$ cat config.mk
export PLATFORM = asap7
export DESIGN_NAME = pixel_classifier
export DESIGN_NICKNAME = d
export VERILOG_FILES = /design/src/rtl/pixel_classifier.sv
export SDC_FILE = /design/constraint.sdc
export NUM_CORES = 1
export LEC_CHECK = 0
export ABC_AREA = 1
export CAP_MARGIN = 30
export CORE_MARGIN = 2.5
export CORE_UTILIZATION = 50
export CORNER = TC
export DETAILED_ROUTE_END_ITERATION = 6
export DONT_BUFFER_PORTS = 1
export PLACE_DENSITY = 0.7
export SYNTH_ARGS = -nofsm -noshare
export SYNTH_HDL_FRONTEND = slang
export SYNTH_SLANG_ARGS = --single-unit
$ cat constraint.sdc
# times in ps, capacitances in fF
create_clock -name clk -period 430 [get_ports clk]
set_clock_uncertainty 20 [all_clocks]
set_input_delay 21.5 -clock clk [delete_from_list [all_inputs] [get_ports clk]]
set_output_delay 21.5 -clock clk [all_outputs]
set_load 5 [all_outputs]
$ cat src/rtl/pixel_classifier.sv
// pixel_classifier: three-stage wall/tank/bullet pixel classifier.
// Define PIXEL_CLASSIFIER_BULLET_EN to build in the bullet shadows and hit test.
module pixel_classifier #(
    parameter int TILE_LOG2 = 5,
    parameter int MAP_COLS  = 20,
    parameter int H_ACTIVE  = 640,
    parameter int V_ACTIVE  = 480
) (
    input  logic       clk,
    input  logic       rst_n,
    input  logic       frame_start,
    input  logic       pix_valid,
    input  logic [9:0] pix_x,
    input  logic [9:0] pix_y,
    input  logic [9:0] tank_x,
    input  logic [9:0] tank_y,
    input  logic [2:0] tank_dir_in,
    input  logic [9:0] bullet_x,
    input  logic [9:0] bullet_y,
    input  logic       bullet_active,
    output logic [8:0] map_addr,
    input  logic       map_data,
    output logic [9:0] addr,
    output logic [3:0] category,
    output logic [2:0] tank_direct,
    output logic       out_valid
);

    localparam logic [3:0] CAT_NONE   = 4'd0;
    localparam logic [3:0] CAT_WALL   = 4'd1;
    localparam logic [3:0] CAT_TANK   = 4'd2;
    localparam logic [3:0] CAT_BULLET = 4'd3;

    localparam logic [2:0]  DIR_UP = 3'b010;
    localparam logic [10:0] SPR    = 11'(1 << TILE_LOG2);
    localparam logic [10:0] H_LIM  = 11'(H_ACTIVE);
    localparam logic [10:0] V_LIM  = 11'(V_ACTIVE);
    localparam logic [8:0]  COLS   = 9'(MAP_COLS);

    // Off-screen coordinates behave exactly like a bubble.
    logic vis;
    assign vis = pix_valid
               && ({1'b0, pix_x} < H_LIM)
               && ({1'b0, pix_y} < V_LIM);

    logic [8:0] tile_x;
    logic [8:0] tile_y;
    assign tile_x = 9'(pix_x >> TILE_LOG2);
    assign tile_y = 9'(pix_y >> TILE_LOG2);
    assign map_addr = vis ? (tile_y * COLS + tile_x) : 9'd0;

    // Frame-stable copies of the sprite positions and heading.
    logic [9:0] tank_x_q;
    logic [9:0] tank_y_q;
    logic [2:0] dir_q;

    // Latch tank shadow and heading at vertical blank; 1xx headings are ignored.
    always_ff @(posedge clk or negedge rst_n) begin
        if (!rst_n) begin
            tank_x_q <= '0;
            tank_y_q <= '0;
            dir_q    <= DIR_UP;
        end else if (frame_start) begin
            tank_x_q <= tank_x;
            tank_y_q <= tank_y;
            if (!tank_dir_in[2]) begin
                dir_q <= tank_dir_in;
            end
        end
    end

    // Offsets are formed at 11 bits so a pixel left/above the sprite
    // lands at or above 1024 and can never pass the box test.
    logic [10:0] tdx;
    logic [10:0] tdy;
    logic        tank_hit_d;
    logic [9:0]  addr_d;
    assign tdx = {1'b0, pix_x} - {1'b0, tank_x_q};
    assign tdy = {1'b0, pix_y} - {1'b0, tank_y_q};
    assign tank_hit_d = vis && (tdx < SPR) && (tdy < SPR);
    assign addr_d = tank_hit_d ? 10'((tdy << TILE_LOG2) + tdx) : 10'd0;

    logic bul_hit_s1;

`ifdef PIXEL_CLASSIFIER_BULLET_EN
    logic [9:0]  bul_x_q;
    logic [9:0]  bul_y_q;
    logic        bul_act_q;
    logic [10:0] bdx;
    logic [10:0] bdy;
    logic        bul_hit_d;
    logic        bul_hit_q;

    // Latch bullet shadow at vertical blank.
    always_ff @(posedge clk or negedge rst_n) begin
        if (!rst_n) begin
            bul_x_q   <= '0;
            bul_y_q   <= '0;
            bul_act_q <= 1'b0;
        end else if (frame_start) begin
            bul_x_q   <= bullet_x;
            bul_y_q   <= bullet_y;
            bul_act_q <= bullet_active;
        end
    end

    assign bdx = {1'b0, pix_x} - {1'b0, bul_x_q};
    assign bdy = {1'b0, pix_y} - {1'b0, bul_y_q};
    assign bul_hit_d = vis && bul_act_q
                     && (bdx < 11'd4) && (bdy < 11'd4);

    // Stage 1 bullet hit flag.
    always_ff @(posedge clk or negedge rst_n) begin
        if (!rst_n) begin
            bul_hit_q <= 1'b0;
        end else begin
            bul_hit_q <= bul_hit_d;
        end
    end

    assign bul_hit_s1 = bul_hit_q;
`else
    logic unused_bullet;
    assign unused_bullet = ^{bullet_x, bullet_y, bullet_active};
    assign bul_hit_s1 = 1'b0;
`endif

    // Stage 1: hit flags, sprite ROM address and validity.
    logic       v1_q;
    logic       tank_hit_q;
    logic [9:0] addr_q;

    // Register stage 1 results for the pixel of the current cycle.
    always_ff @(posedge clk or negedge rst_n) begin
        if (!rst_n) begin
            v1_q       <= 1'b0;
            tank_hit_q <= 1'b0;
            addr_q     <= '0;
        end else begin
            v1_q       <= vis;
            tank_hit_q <= tank_hit_d;
            addr_q     <= addr_d;
        end
    end

    // Resolve category by priority; map_data belongs to the stage 1 pixel.
    logic [3:0] cat2_d;
    always_comb begin
        cat2_d = CAT_NONE;
        if (!v1_q) begin
            cat2_d = CAT_NONE;
        end else if (bul_hit_s1) begin
            cat2_d = CAT_BULLET;
        end else if (tank_hit_q) begin
            cat2_d = CAT_TANK;
        end else if (map_data) begin
            cat2_d = CAT_WALL;
        end
    end

    logic       v2_q;
    logic [3:0] cat2_q;
    logic       v3_q;
    logic [3:0] cat3_q;

    // Stages 2 and 3: resolved category, then one more delay to line up
    // with the downstream ROM plus colour register.
    always_ff @(posedge clk or negedge rst_n) begin
        if (!rst_n) begin
            v2_q   <= 1'b0;
            cat2_q <= CAT_NONE;
            v3_q   <= 1'b0;
            cat3_q <= CAT_NONE;
        end else begin
            v2_q   <= v1_q;
            cat2_q <= cat2_d;
            v3_q   <= v2_q;
            cat3_q <= cat2_q;
        end
    end

    assign addr        = addr_q;
    assign category    = cat3_q;
    assign out_valid   = v3_q;
    assign tank_direct = dir_q;

endmodule

==> Yosys cells after proc, flatten, opt, wreduce, memory -nomap -nowiden <==
Index checks and enable logic that the tools add are counted.
{ "word_totals": {"regBits": 44, "latchBits": 0, "mem_bits_rw": 0, "romBits": 0, "elab_cells": 30, "memories": 0} }
{ "op_classes": {"add_sub_neg": 4, "multipliers": 1, "n_div": 0, "order_cmp": 4, "n_eq_ne": 0, "n_shift": 0, "muxes": 5, "bitwise_logic": 1, "reduce_logical": 5} }
{ "ops": {"columns": ["op", "count"], "rows": [
  ["less-than comparator 11 x 6 -> 1 bit, second input constant", 2],
  ["subtractor 10 x 10 -> 11 bit", 2],
  ["adder 10 bit", 1],
  ["less-than comparator 10 bit, second input constant", 1],
  ["less-than comparator 10 x 9 -> 1 bit, second input constant", 1],
  ["2-to-1 mux 10 bit", 1],
  ["adder 9 x 5 -> 9 bit", 1],
  ["2-to-1 mux 9 bit", 1],
  ["multiplier 5 x 3 -> 7 bit, second input constant", 1],
  ["logical AND 1 bit", 4],
  ["2-to-1 mux 4 bit", 1],
  ["2-to-1 mux 2 bit", 1],
  ["AND reduction 2 bit", 1],
  ["2-to-1 mux 1 bit", 1],
  ["inverter 1 bit", 1]
]} }

==> Depth between registers and ports, before layout <==
Gate-level depths: netlist (run 1).
{ "logic_depth": {"ltp_word": 6, "ltp_mapped": 17, "ltp_nobuf": 16} }

==> Least setup slack after synthesis (run 1) <==
OpenSTA, ideal clock, no wires.
{ "synth_path": {"path_type": "flip-flop to flip-flop", "startpoint": "reg tank_y_q[0]", "endpoint": "reg addr_q[1] (netlist: addr[1])", "arrival_time_ps": 424.9, "required_time_ps": 401.3, "slack_ps": -23.6, "stages_incl_launch_ff": 18, "path_buffers": 1, "cell_sequence": "DFFASRHQNx1 NOR2x1 FAx1 NOR2x1 NOR2x1 AOI21x1 INVx1 FAx1 INVx1 NAND2x1 AOI21x1 NAND2x2 NOR3x2 NAND3x2 NOR3x2 NAND3x2 BUFx12f NOR2x2"} }
{ "synth_via": {"elab_chain_len": 4} }
{ "synth_rtl": {"columns": ["element", "line", "source"], "rows": [
  ["start: declaration", "54", "logic [9:0] tank_y_q;"],
  ["start signal: assignment", "65", "tank_y_q <= tank_y;"],
  ["subtractor 10 x 10 -> 11 bit", "79", "assign tdy = {1'b0, pix_y} - {1'b0, tank_y_q};"],
  ["less-than comparator 11 x 6 -> 1 bit", "80", "assign tank_hit_d = vis && (tdx < SPR) && (tdy < SPR);"],
  ["logical AND 1 bit", "80", null],
  ["2-to-1 mux 10 bit", "81", "assign addr_d = tank_hit_d ? 10'((tdy << TILE_LOG2) + tdx) : 10'd0;"],
  ["net addr_d[1]", "77", "logic [9:0] addr_d;"],
  ["end signal: assignment", "142", "addr_q <= addr_d;"],
  ["end: declaration", "131", "logic [9:0] addr_q;"]
]} }
The timed path passes the listed nets, and every way through them passes these cells.
A chain may end at the register's enable or synchronous reset.

==> Worst setup path after layout (run 1) <==
{ "layout_path": {"startpoint": "reg tank_y_q[1]", "endpoint": "reg addr_q[1] (netlist: addr[1])"} }
The elaborated chain is that of the path after synthesis.

==> results.rst, run 1 <==
.. list-table::
   :header-rows: 1

   * - Metric
     - Value
   * - Final Net Count
     - about 610
   * - M4 track demand over resource in global routing
     - 3.18%
   * - Drt initial violations
     - 70
   * - Commonest cells after routing, fill and taps aside
     - BUFx2, INVx1, NOR2x1
   * - Area contributors post-synth
     - DFFASRHQNx1, NOR2x1, NAND2x1
   * - Syn avg cell area
     - around 0.13 um^2
   * - Number of max-cap violations
     - 0
   * - Type of the worst setup path
     - flop to flop
   * - Detailed-route vias per instance
     - approximately 5.6
   * - Post-layout worst setup margin
     - -0.0593 ps
   * - Post-detail-place hpwl
     - 709 um
   * - Quantity of I/O buffers inserted on ports
     - 0
   * - Most frequent standard cell in the layout excluding fill and tap cells
     - BUFx2
   * - Buffer type at the clock tree root
     - BUFx2
   * - Maximum clock path buffer count
     - 2
   * - Worst Max-Slew Pin Slew
     - slightly below 200 ps
   * - FFs w/ async S/R, synth
     - 100%
   * - Clock-pin slew on the worst setup and hold paths
     - 43 ps
   * - Total placed cells including tap cells
     - 467
   * - Number of distinct library cells after synthesis
     - 32
   * - Diodes inserted
     - 0
   * - M3 track demand over resource in global routing
     - between 10 and 15%
   * - Slowest stage cell, crit path
     - DFFASRHQNx1
   * - Area taken by flip-flops and latches
     - approximately 15 um^2
   * - Result of the run
     - finished, violations left
   * - Arrival time reported for the critical path endpoint
     - 464 ps
   * - Sequential share of the synthesized area
     - 32.5%
   * - Pin count of the biggest net entering global routing
     - 44
   * - Wire length reported by the detailed router
     - 945 um
   * - Count of clock tree sinks
     - 40
   * - Peak supply drop
     - between 1.5 and 2 mV
   * - First-pass GRT wire length
     - 1.51 mm
   * - Final Slew Violations
     - 0
   * - CP endpoint kind
     - flop
   * - Floorplan die height
     - about 15 um
   * - Max Freq
     - 2.33 GHz
   * - Maximum net fanout on the critical path
     - 6
   * - Worst slew margin
     - 38.3%
   * - Initial standard-cell utilization of the core
     - 51.3%
   * - Slack of the worst reg-to-reg path
     - -0.06 ps
   * - Remaining number of nets flagged by the antenna check after routing
     - 0
   * - Total die area
     - 215 um^2
   * - Fin crit period
     - between 400 and 500 ps
   * - Power per cell area
     - 5300 nW/um^2
   * - Prevailing post-synth register cell
     - DFFASRHQNx1
   * - Share of layout cells above drive strength 1
     - 40.5%
   * - GRT Resource Usage Total
     - 5.37%
   * - GPL Wtd Cong
     - 0.539
   * - Share of the synthesized area in the top cell type
     - 32.5%
   * - Chain of cells forming the critical path
     - INVx1 > FAx1 > NOR2x1 > NOR2x1 > AOI21x1 > INVx1 > FAx1 > INVx1 > NAND2x1 > AOI21x1 > NAND2x2 > NOR3x2 > NAND3x2 > NOR3x2 > NAND3x2 > BUFx6f > NOR2x2
   * - Worst Hold Slack
     - -0.184 ps
   * - Violations in the final reports
     - hold timing, setup timing
   * - GRT M2 Usage
     - about a tenth
   * - Clock buffer count from CTS
     - 5
   * - Unrepaired setup endpoints after global routing
     - yes
   * - Number of vias after detailed routing
     - 3325
   * - Number of optimization iterations in the first detailed-route pass
     - 4
   * - Required @ worst endpoint
     - between 400 and 500 ps
   * - Overall power of the completed layout
     - 317 uW
   * - Fin Setup TNS
     - -0.0593 ps
   * - Total area of multi-input combinational cells
     - 27.5 um^2
   * - Number of H-tree branching levels
     - 2
   * - I/O pin count
     - 96
   * - Final-report setup violation count
     - 1
   * - Worst hold path type
     - input pin to flop
   * - Synth area leader
     - DFFASRHQNx1
   * - CTS tree
     - done
   * - P&R area growth vs syn
     - 28.4%
   * - Largest stage delay on the critical path
     - 69 ps
   * - GRT Residual Overflow
     - 0
   * - Die Wd
     - 14.7 um
   * - Placeable core region
     - 90.8 um^2
   * - Residual DRC
     - 0
   * - Leak pwr
     - slightly below 0.04 uW
   * - Crit path top cell by count
     - INVx1
   * - Minimum setup slack after placement
     - -3.49 ps
   * - Via count of the first global-routing pass
     - about 3200
   * - Ys Warns
     - 1
   * - Mean routed wirelength per cell
     - 1.58 um
   * - Finished Layout Cells
     - 598
   * - Post_cts resized
     - 0
   * - Cell count after synthesis
     - 358
   * - Mapped cell area
     - 46.6 um^2
   * - Kind of launch point of the worst setup path
     - flop
   * - Number of rows in the core area
     - 35
   * - Clock latency reported for the late side of the worst-skew pair
     - 58 ps
   * - Post-route fraction of the period consumed by the critical path
     - 100%
   * - Peak-usage layer in the global routing report
     - M3
   * - Final-layout fill cell count
     - approximately 520
   * - Cell family contributing the most delay on the critical path
     - simple AND/OR/NAND/NOR gates
   * - Final hold vios
     - 1
   * - Crit path buf inv count
     - 4
   * - Flops & latches, synth
     - 40
-- worst min-delay path, stage by stage --
cell and delay (ps):
FAx1 15, BUFx3 23, FAx1 15, INVx1 13
NOR2x2 11
-- final timing paths --
path                                         startpoint                         end  cells after the start
worst max-delay path            tank_y_q[1]$_DFFE_PN0P_           addr[1]$_DFF_PN0_                     17
worst min-delay path                           pix_y[2]           addr[7]$_DFF_PN0_                      5
worst max register to register  tank_y_q[1]$_DFFE_PN0P_           addr[1]$_DFF_PN0_                     17
worst min register to register      cat2_q[1]$_DFF_PN0_       category[1]$_DFF_PN0_                      1
max in group asynchronous                         rst_n           addr[7]$_DFF_PN0_                      6
min in group asynchronous                         rst_n  tank_direct[1]$_DFFE_PN1P_                      6
-- state kept, by name, indices dropped and copies added (netlist names) --
name / count
tank_hit_q: 1
cat2_q: 2
addr: 10
out_valid: 1
v1_q: 1
v2_q: 1
tank_x_q: 10
tank_y_q: 10
tank_direct: 2
category: 2
-- per-stage QoR --
stage | utilization [%] | instance area [um^2]
2_1_floorplan | - | 48.4
3_3_place_gp | 55.3 | 50.2
3_5_place_dp | 55.3 | 50.2
4_1_cts | 64.2 | 58.3
5_1_grt | 65.9 | 59.9
6_report | 65.9 | 59.9
-- synthesized netlist by cell type, drive strengths merged, types with 2 or more instances --
cell,n
NAND2,36
XNOR2,8
MAJ,2
OAI21,9
NAND3,7
INV,63
AND2,16
AO21,29
XOR2,19
AOI21,18
NOR2,66
AND3,7
FA,10
BUF,11
OA21,6
OR2,4
NOR3,2
DFFASRHQN,40
-- report_power, final --
group          internal [uW]  switching, uW
registers               81.4           7.76
clock network           15.8           41.8
logic                   79.0           91.5
-- kinds of logic after synthesis --
group           count (synthesis)  share of synthesized area (%)
fa+ha+maj                      12                           4.94
buf+inv                        74                           8.44
other cells                     2                          0.188
flops                          40                           32.5
xor+xnor                       27                           9.38
compound gates                 64                           14.1
simple gates                  139                           30.4
-- metal layers --
metal  routed length, um  vias up
M7                     0        -
M6                     0        0
M5                    51        0
M4                   128       38
M3                   445      166
M2                   319     1768
M1                     -     1353
-- final cells by class --
class	instances	area share, %
flip-flops and latches	40	25.3
repair buffers	132	16.5
clock buffers	5	0.609
well taps	70	3.41
multi-input cells	242	45.8
inverters	63	4.67
clock inverters	3	0.463
tie cells	43	3.14
-- timing repair --
item | CTS | global route
hold buffers | 101 | 20
setup endpoints to repair | 11 | 11
setup buffers | 1 | 1
cloned | 0 | 0
endpoints found under the hold margin | 72 | 12
pin swaps | 2 | 1
Note: power is estimated with default switching activity, not from simulation.
==> run 2, diff against run 1 <==
Settings changed: BUFFER_PORTS_ARGS set to -buffer_cell BUFx2_ASAP7_75t_R, CORE_UTILIZATION 50 to 49, DONT_BUFFER_PORTS 1 to not set, PLACE_DENSITY 0.7 to 0.78, TNS_END_PERCENT set to 1.
==> results.rst, run 2 (synthesis gave the netlist of run 1 again) <==
.. list-table::
   :header-rows: 1

   * - Metric
     - Value
   * - First-pass GRT wire length
     - 1.61 mm
   * - Number of optimization iterations in the first detailed-route pass
     - 2
   * - Pin count of the biggest net entering global routing
     - between 40 and 50
   * - Wire length reported by the detailed router
     - 948 um
   * - Worst Max-Slew Pin Slew
     - between 150 and 200 ps
   * - Quantity of I/O buffers inserted on ports
     - 71
   * - Max Freq
     - 2.31 GHz
   * - M2 layer wirelength in the final routing
     - between 300 and 400 um
   * - Final-report setup violation count
     - 7
   * - Residual DRC
     - 0
   * - Power per cell area
     - 5140 nW/um^2
   * - Unrepaired setup endpoints after global routing
     - yes
   * - Required @ worst endpoint
     - around 460 ps
   * - M4 Routed Length
     - 103 um
   * - Maximum net fanout on the critical path
     - 6
   * - Crit path top cell by count
     - NOR2x1
   * - Final Net Count
     - 640
   * - GRT Resource Usage Total
     - approximately 5.6%
   * - Clock latency reported for the late side of the worst-skew pair
     - approximately 56 ps
   * - Final Slew Violations
     - 0
   * - Overall power of the completed layout
     - 321 uW
   * - Diodes inserted
     - 0
   * - Maximum clock path buffer count
     - 2
   * - Post-detail-place hpwl
     - 754 um
   * - Leak pwr
     - 0.0420 uW
   * - Initial standard-cell utilization of the core
     - 51.1%
   * - GRT Residual Overflow
     - 0
   * - Fin crit period
     - 432 ps
   * - Clock-pin slew on the worst setup and hold paths
     - 42 ps
   * - Die Wd
     - 14.8 um
   * - Via count of the first global-routing pass
     - 3609
   * - M3 wire length
     - 474 um
   * - Violations in the final reports
     - setup timing
   * - Share of layout cells above drive strength 1
     - 44.3%
   * - P&R area growth vs syn
     - 33.7%
   * - Finished Layout Cells
     - 632
   * - Peak supply drop
     - 2.11 mV
   * - Placeable core region
     - 91.3 um^2
   * - Floorplan die height
     - 14.8 um
   * - Total die area
     - 218 um^2
   * - Buffer type at the clock tree root
     - BUFx2
   * - Final cell utilization of the core
     - approximately 68%
   * - Slowest stage cell, crit path
     - DFFASRHQNx1
   * - Count of clock tree sinks
     - 40
   * - Mean routed wirelength per cell
     - 1.50 um
   * - Type of the worst setup path
     - flop to flop
   * - Result of the run
     - finished, violations left
   * - GPL Wtd Cong
     - 0.542
   * - Number of vias after detailed routing
     - about 3400
   * - Total placed cells including tap cells
     - 538
   * - Number of H-tree branching levels
     - 2
   * - Most frequent standard cell in the layout excluding fill and tap cells
     - BUFx2
   * - Number of max-cap violations
     - 0
   * - Kind of launch point of the worst setup path
     - flop
   * - CTS tree
     - done
   * - Worst slew margin
     - 40.0%
   * - Remaining number of nets flagged by the antenna check after routing
     - 0
   * - Post-layout worst setup margin
     - -2.30 ps
   * - CP endpoint kind
     - flop
   * - Arrival time reported for the critical path endpoint
     - ~470 ps
   * - Clock buffer count from CTS
     - 5
   * - Number of buffers inserted to repair setup after CTS
     - 0
   * - Final hold vios
     - 0
   * - Chain of cells forming the critical path
     - NOR2x1 > FAx1 > NOR2x1 > NOR2x1 > AOI21x1 > INVx1 > FAx1 > INVx1 > NAND2x1 > AOI21x1 > NAND2x2 > NOR3x2 > NAND3x2 > NOR3x2 > NAND3x2 > BUFx6f > NOR2x2
   * - Worst Hold Slack
     - 3.77 ps
   * - Cell family contributing the most delay on the critical path
     - simple AND/OR/NAND/NOR gates
   * - Drt initial violations
     - 84
   * - Largest stage delay on the critical path
     - 72 ps
   * - Number of rows in the core area
     - 35
   * - Post-route fraction of the period consumed by the critical path
     - 101%
   * - I/O pin count
     - 96
   * - Worst hold path type
     - input pin to flop
   * - Crit path buf inv count
     - 3
   * - Detailed-route vias per instance
     - 5.40
   * - Commonest cells after routing, fill and taps aside
     - BUFx2, INVx1, NOR2x1
==> run 2: layer usage <==
layer	track usage, %	share of wire [%]	vias to the layer above
M6	0	0	0
M5	2.25	6.0	0
M3	12.0	50	164
M7	0	0	-
M4	2.46	11	43
M2	10.6	33	1787
M1	-	-	1418
==> run 2: path summary, 6_finish.rpt <==
kind | slack (ps) | startpoint | cells after the start | endpoint
worst max-delay path | -2 | tank_y_q[0]$_DFFE_PN0P_ | 17 | addr[1]$_DFF_PN0_
worst min-delay path | 4 | map_data | 5 | cat2_q[0]$_DFF_PN0_
worst max register to register | -2 | tank_y_q[0]$_DFFE_PN0P_ | 17 | addr[1]$_DFF_PN0_
worst min register to register | 24 | cat2_q[1]$_DFF_PN0_ | 1 | category[1]$_DFF_PN0_
max in group asynchronous | 294 | rst_n | 6 | tank_y_q[7]$_DFFE_PN0P_
min in group asynchronous | 4 | rst_n | 6 | tank_direct[1]$_DFFE_PN1P_
==> run 2: per-stage QoR <==
stage,setup TNS (ps),setup WS [ps],cell area [um^2]
finish,-10.9,-2.30,62.3
global route,-237,-23.1,62.3
CTS,-75.7,-9.98,62.3
detailed placement,-36.5,-4.73,55.4
global placement,0,0.187,55.4
floorplan,-232,-23.6,48.4
==> run 2: layout make-up <==
cell class | count | area, um^2
Sequential cell | 40 | 15.2
Inverter | 63 | 2.81
Multi-Input combinational cell | 242 | 27.5
Fill cell | 507 | 29.0
Clock buffer | 5 | 0.365
Timing Repair Buffer | 166 | 12.3
Clock inverter | 3 | 0.277
Tie cell | 43 | 1.88
Tap cell | 70 | 2.04
==> run 2: timing repair <==
item / in CTS / in global routing
hold buffers: 86 / 0
resized for setup: 1 / 0
endpoints found under the setup margin: 11 / 11
endpoints found under the hold margin: 68 / 0
pin swaps: 2 / 2
==> run 2: worst min-delay path: cells and delay by family <==
family	cells	cell delay, ps
buffers and inverters	4	66
and+or+nand+nor	1	14
==> run 2: power by group <==
part | leakage [uW] | internal (uW) | switching [uW] | total (uW)
Clock | 0.000674 | 15.8 | 40.9 | 56.7
Sequential | 0.00638 | 81.5 | 7.81 | 89.3
Combinational | 0.0350 | 79.3 | 95.4 | 175
Total | 0.0420 | 177 | 144 | 321
==> run 3, diff against run 2 <==
Settings changed: MAX_ROUTING_LAYER set to M5.
==> results.rst, run 3 (synthesis gave the netlist of run 1 again) <==
.. list-table::
   :header-rows: 1

   * - Metric
     - Value
   * - Largest stage delay on the critical path
     - 72 ps
   * - Number of cells traversed by the worst register-to-register path
     - 17
   * - Peak supply drop
     - between 1.5 and 2 mV
   * - CP endpoint kind
     - flop
   * - Number of rows in the core area
     - 35
   * - Worst slew margin
     - 40.1%
   * - Buffer type at the clock tree root
     - BUFx2
   * - Floorplan die height
     - ~15 um
   * - Required @ worst endpoint
     - 464 ps
   * - Commonest cells after routing, fill and taps aside
     - BUFx2, INVx1, NOR2x1
   * - Number of H-tree branching levels
     - 2
   * - CTS tree
     - done
   * - Pin count of the biggest net entering global routing
     - 44
   * - Number of optimization iterations in the first detailed-route pass
     - 2
   * - Worst Max-Slew Pin Slew
     - 192 ps
   * - Reg2Reg Capture Point
     - addr[2]$_DFF_PN0_
   * - Chain of cells forming the critical path
     - NOR2x1 > FAx1 > NOR2x1 > NOR2x1 > AOI21x1 > INVx1 > FAx1 > INVx1 > NAND2x1 > AOI21x1 > NAND2x2 > NOR3x2 > NAND3x2 > NOR3x2 > NAND3x2 > BUFx6f > NOR2x2
   * - Power per cell area
     - slightly above 5000 nW/um^2
   * - Kind of launch point of the worst setup path
     - flop
   * - Share of layout cells above drive strength 1
     - 44.2%
   * - Diodes inserted
     - 0
   * - Initial standard-cell utilization of the core
     - 51.1%
   * - Final-layout fill cell count
     - 495
   * - Violations in the final reports
     - setup timing
   * - Maximum clock path buffer count
     - 2
   * - Critical path capture point
     - addr[2]$_DFF_PN0_
   * - Type of the worst setup path
     - flop to flop
   * - Launching point of the worst reg2reg path
     - tank_y_q[0]$_DFFE_PN0P_
   * - P&R area growth vs syn
     - 33.8%
   * - Mean routed wirelength per cell
     - 1.51 um
   * - Via count of the first global-routing pass
     - 3608
   * - Result of the run
     - finished, violations left
   * - Wire length reported by the detailed router
     - around 950 um
   * - Remaining number of nets flagged by the antenna check after routing
     - 0
   * - Quantity of I/O buffers inserted on ports
     - 71
   * - Residual DRC
     - 0
   * - GRT Residual Overflow
     - 0
   * - Final-report setup violation count
     - 11
   * - Post_cts resized
     - 0
   * - Leak pwr
     - 0.0421 uW
   * - Slowest stage cell, crit path
     - DFFASRHQNx1
   * - Die Wd
     - between 10 and 15 um
   * - Post-route fraction of the period consumed by the critical path
     - 101%
   * - Count of clock tree sinks
     - 40
   * - First-pass GRT wire length
     - 1.62 mm
   * - Placed instance area
     - between 50 and 60 um^2
   * - Max Freq
     - around 2.3 GHz
   * - Maximum net fanout on the critical path
     - 6
   * - Clock buffer count from CTS
     - 5
   * - Number of vias after detailed routing
     - 3421
   * - Final cell utilization of the core
     - between 60% and 70%
   * - Most frequent standard cell in the layout excluding fill and tap cells
     - BUFx2
   * - Clock latency reported for the late side of the worst-skew pair
     - approximately 57 ps
   * - Arrival time reported for the critical path endpoint
     - 471 ps
   * - Final Slew Violations
     - 0
   * - Clock-pin slew on the worst setup and hold paths
     - 42 ps
   * - Post-route cell area
     - 62.4 um^2
   * - Crit path buf inv count
     - 3
   * - Origin of the worst setup path
     - tank_y_q[0]$_DFFE_PN0P_
   * - Path length in cells of the critical path
     - 17
   * - Post-detail-place hpwl
     - roughly 750 um
   * - GPL Wtd Cong
     - 0.585
   * - Crit path top cell by count
     - NOR2x1
   * - I/O pin count
     - 96
   * - Worst hold path type
     - input pin to asynchronous set/reset pin
   * - Drt initial violations
     - 55
   * - Cell family contributing the most delay on the critical path
     - simple AND/OR/NAND/NOR gates
   * - Slack of the worst reg-to-reg path
     - -6 ps
   * - Detailed-route vias per instance
     - ~5.4
   * - Unrepaired setup endpoints after global routing
     - yes
   * - Fin crit period
     - 436 ps
   * - Number of max-cap violations
     - 0
   * - GRT Resource Usage Total
     - 7.37%
   * - Placeable core region
     - 91.3 um^2
   * - Post-layout worst setup margin
     - -6.36 ps
   * - Final Net Count
     - 641
   * - Total die area
     - between 200 and 250 um^2
   * - Final hold vios
     - 0
run 3: changes by cell type in the layout (fill, tap and decap cells not counted), sizes merged:
cell	previous run	this run
BUF	171	172
run 3: worst reg2reg max path, stage delays in order (launching register included):
cell and delay, ps:
DFFASRHQNx1 72, NOR2x1 19, FAx1 34, NOR2x1 20, NOR2x1 14, AOI21x1 17
INVx1 14, FAx1 28, INVx1 30, NAND2x1 20, AOI21x1 18, NAND2x2 17
NOR3x2 18, NAND3x2 19, NOR3x2 18, NAND3x2 19, BUFx6f 28, NOR2x2 12
run 3: worst min-delay path by stage:
stage                                             to  slack [ps]  startpoint
after floorplan           tank_direct[1]$_DFFE_PN1P_         -25       rst_n
after global placement           cat2_q[0]$_DFF_PN0_          22    map_data
after detailed placement         cat2_q[0]$_DFF_PN0_          22    map_data
after CTS                        cat2_q[0]$_DFF_PN0_         0.1    map_data
after global routing               addr[0]$_DFF_PN0_           2    pix_x[0]
final                     tank_direct[1]$_DFFE_PN1P_           4       rst_n
run 3: cell type report:
cell class	instances	area [um^2]	area share (%)
Timing Repair Buffer	167	12.4	19.9
Clock buffer	5	0.365	0.584
Tap cell	70	2.04	3.27
Inverter	63	2.80	4.49
Clock inverter	3	0.277	0.444
Sequential cell	40	15.2	24.3
Tie cell	43	1.88	3.01
Multi-Input combinational cell	242	27.5	44.0
run 3: report_power, final:
part           switching, uW  internal, uW  leakage (uW)
combinational           95.8          79.4        0.0350
sequential              7.78          81.5       0.00638
clock                   41.3          15.7      0.000674
total                    145           177        0.0421
run 3: repair_timing:
item | in CTS | in global routing
setup endpoints to repair | 11 | 11
setup buffers | 0 | 0
hold endpoints to repair | 68 | 1
pin swaps | 2 | 0
hold buffers | 86 | 1
run 3: routing by layer:
layer,GRT usage [%],vias up,wire length [um]
M1,-,1421,-
M2,10.7,1817,324
M3,11.8,141,469
M4,2.48,42,94
M5,2.45,0,64
M6,-,0,0
M7,-,-,0
run 3: stage by stage:
| stage | std cells | TNS, ps | total power [uW] | setup slack (ps) | hold WS (ps) |
|---|---|---|---|---|---|
| after floorplan | 399 | -232 | 225 | -23.6 | -25.2 |
| after global placement | 538 | 0 | 249 | 0.0151 | 21.5 |
| after detailed placement | 538 | -55.1 | 251 | -6.66 | 21.9 |
| after CTS | 632 | -68.2 | 323 | -8.02 | 0.0990 |
| after global routing | 633 | -267 | 336 | -26.8 | 1.90 |
| final | 633 | -47.1 | 322 | -6.36 | 4.10 |
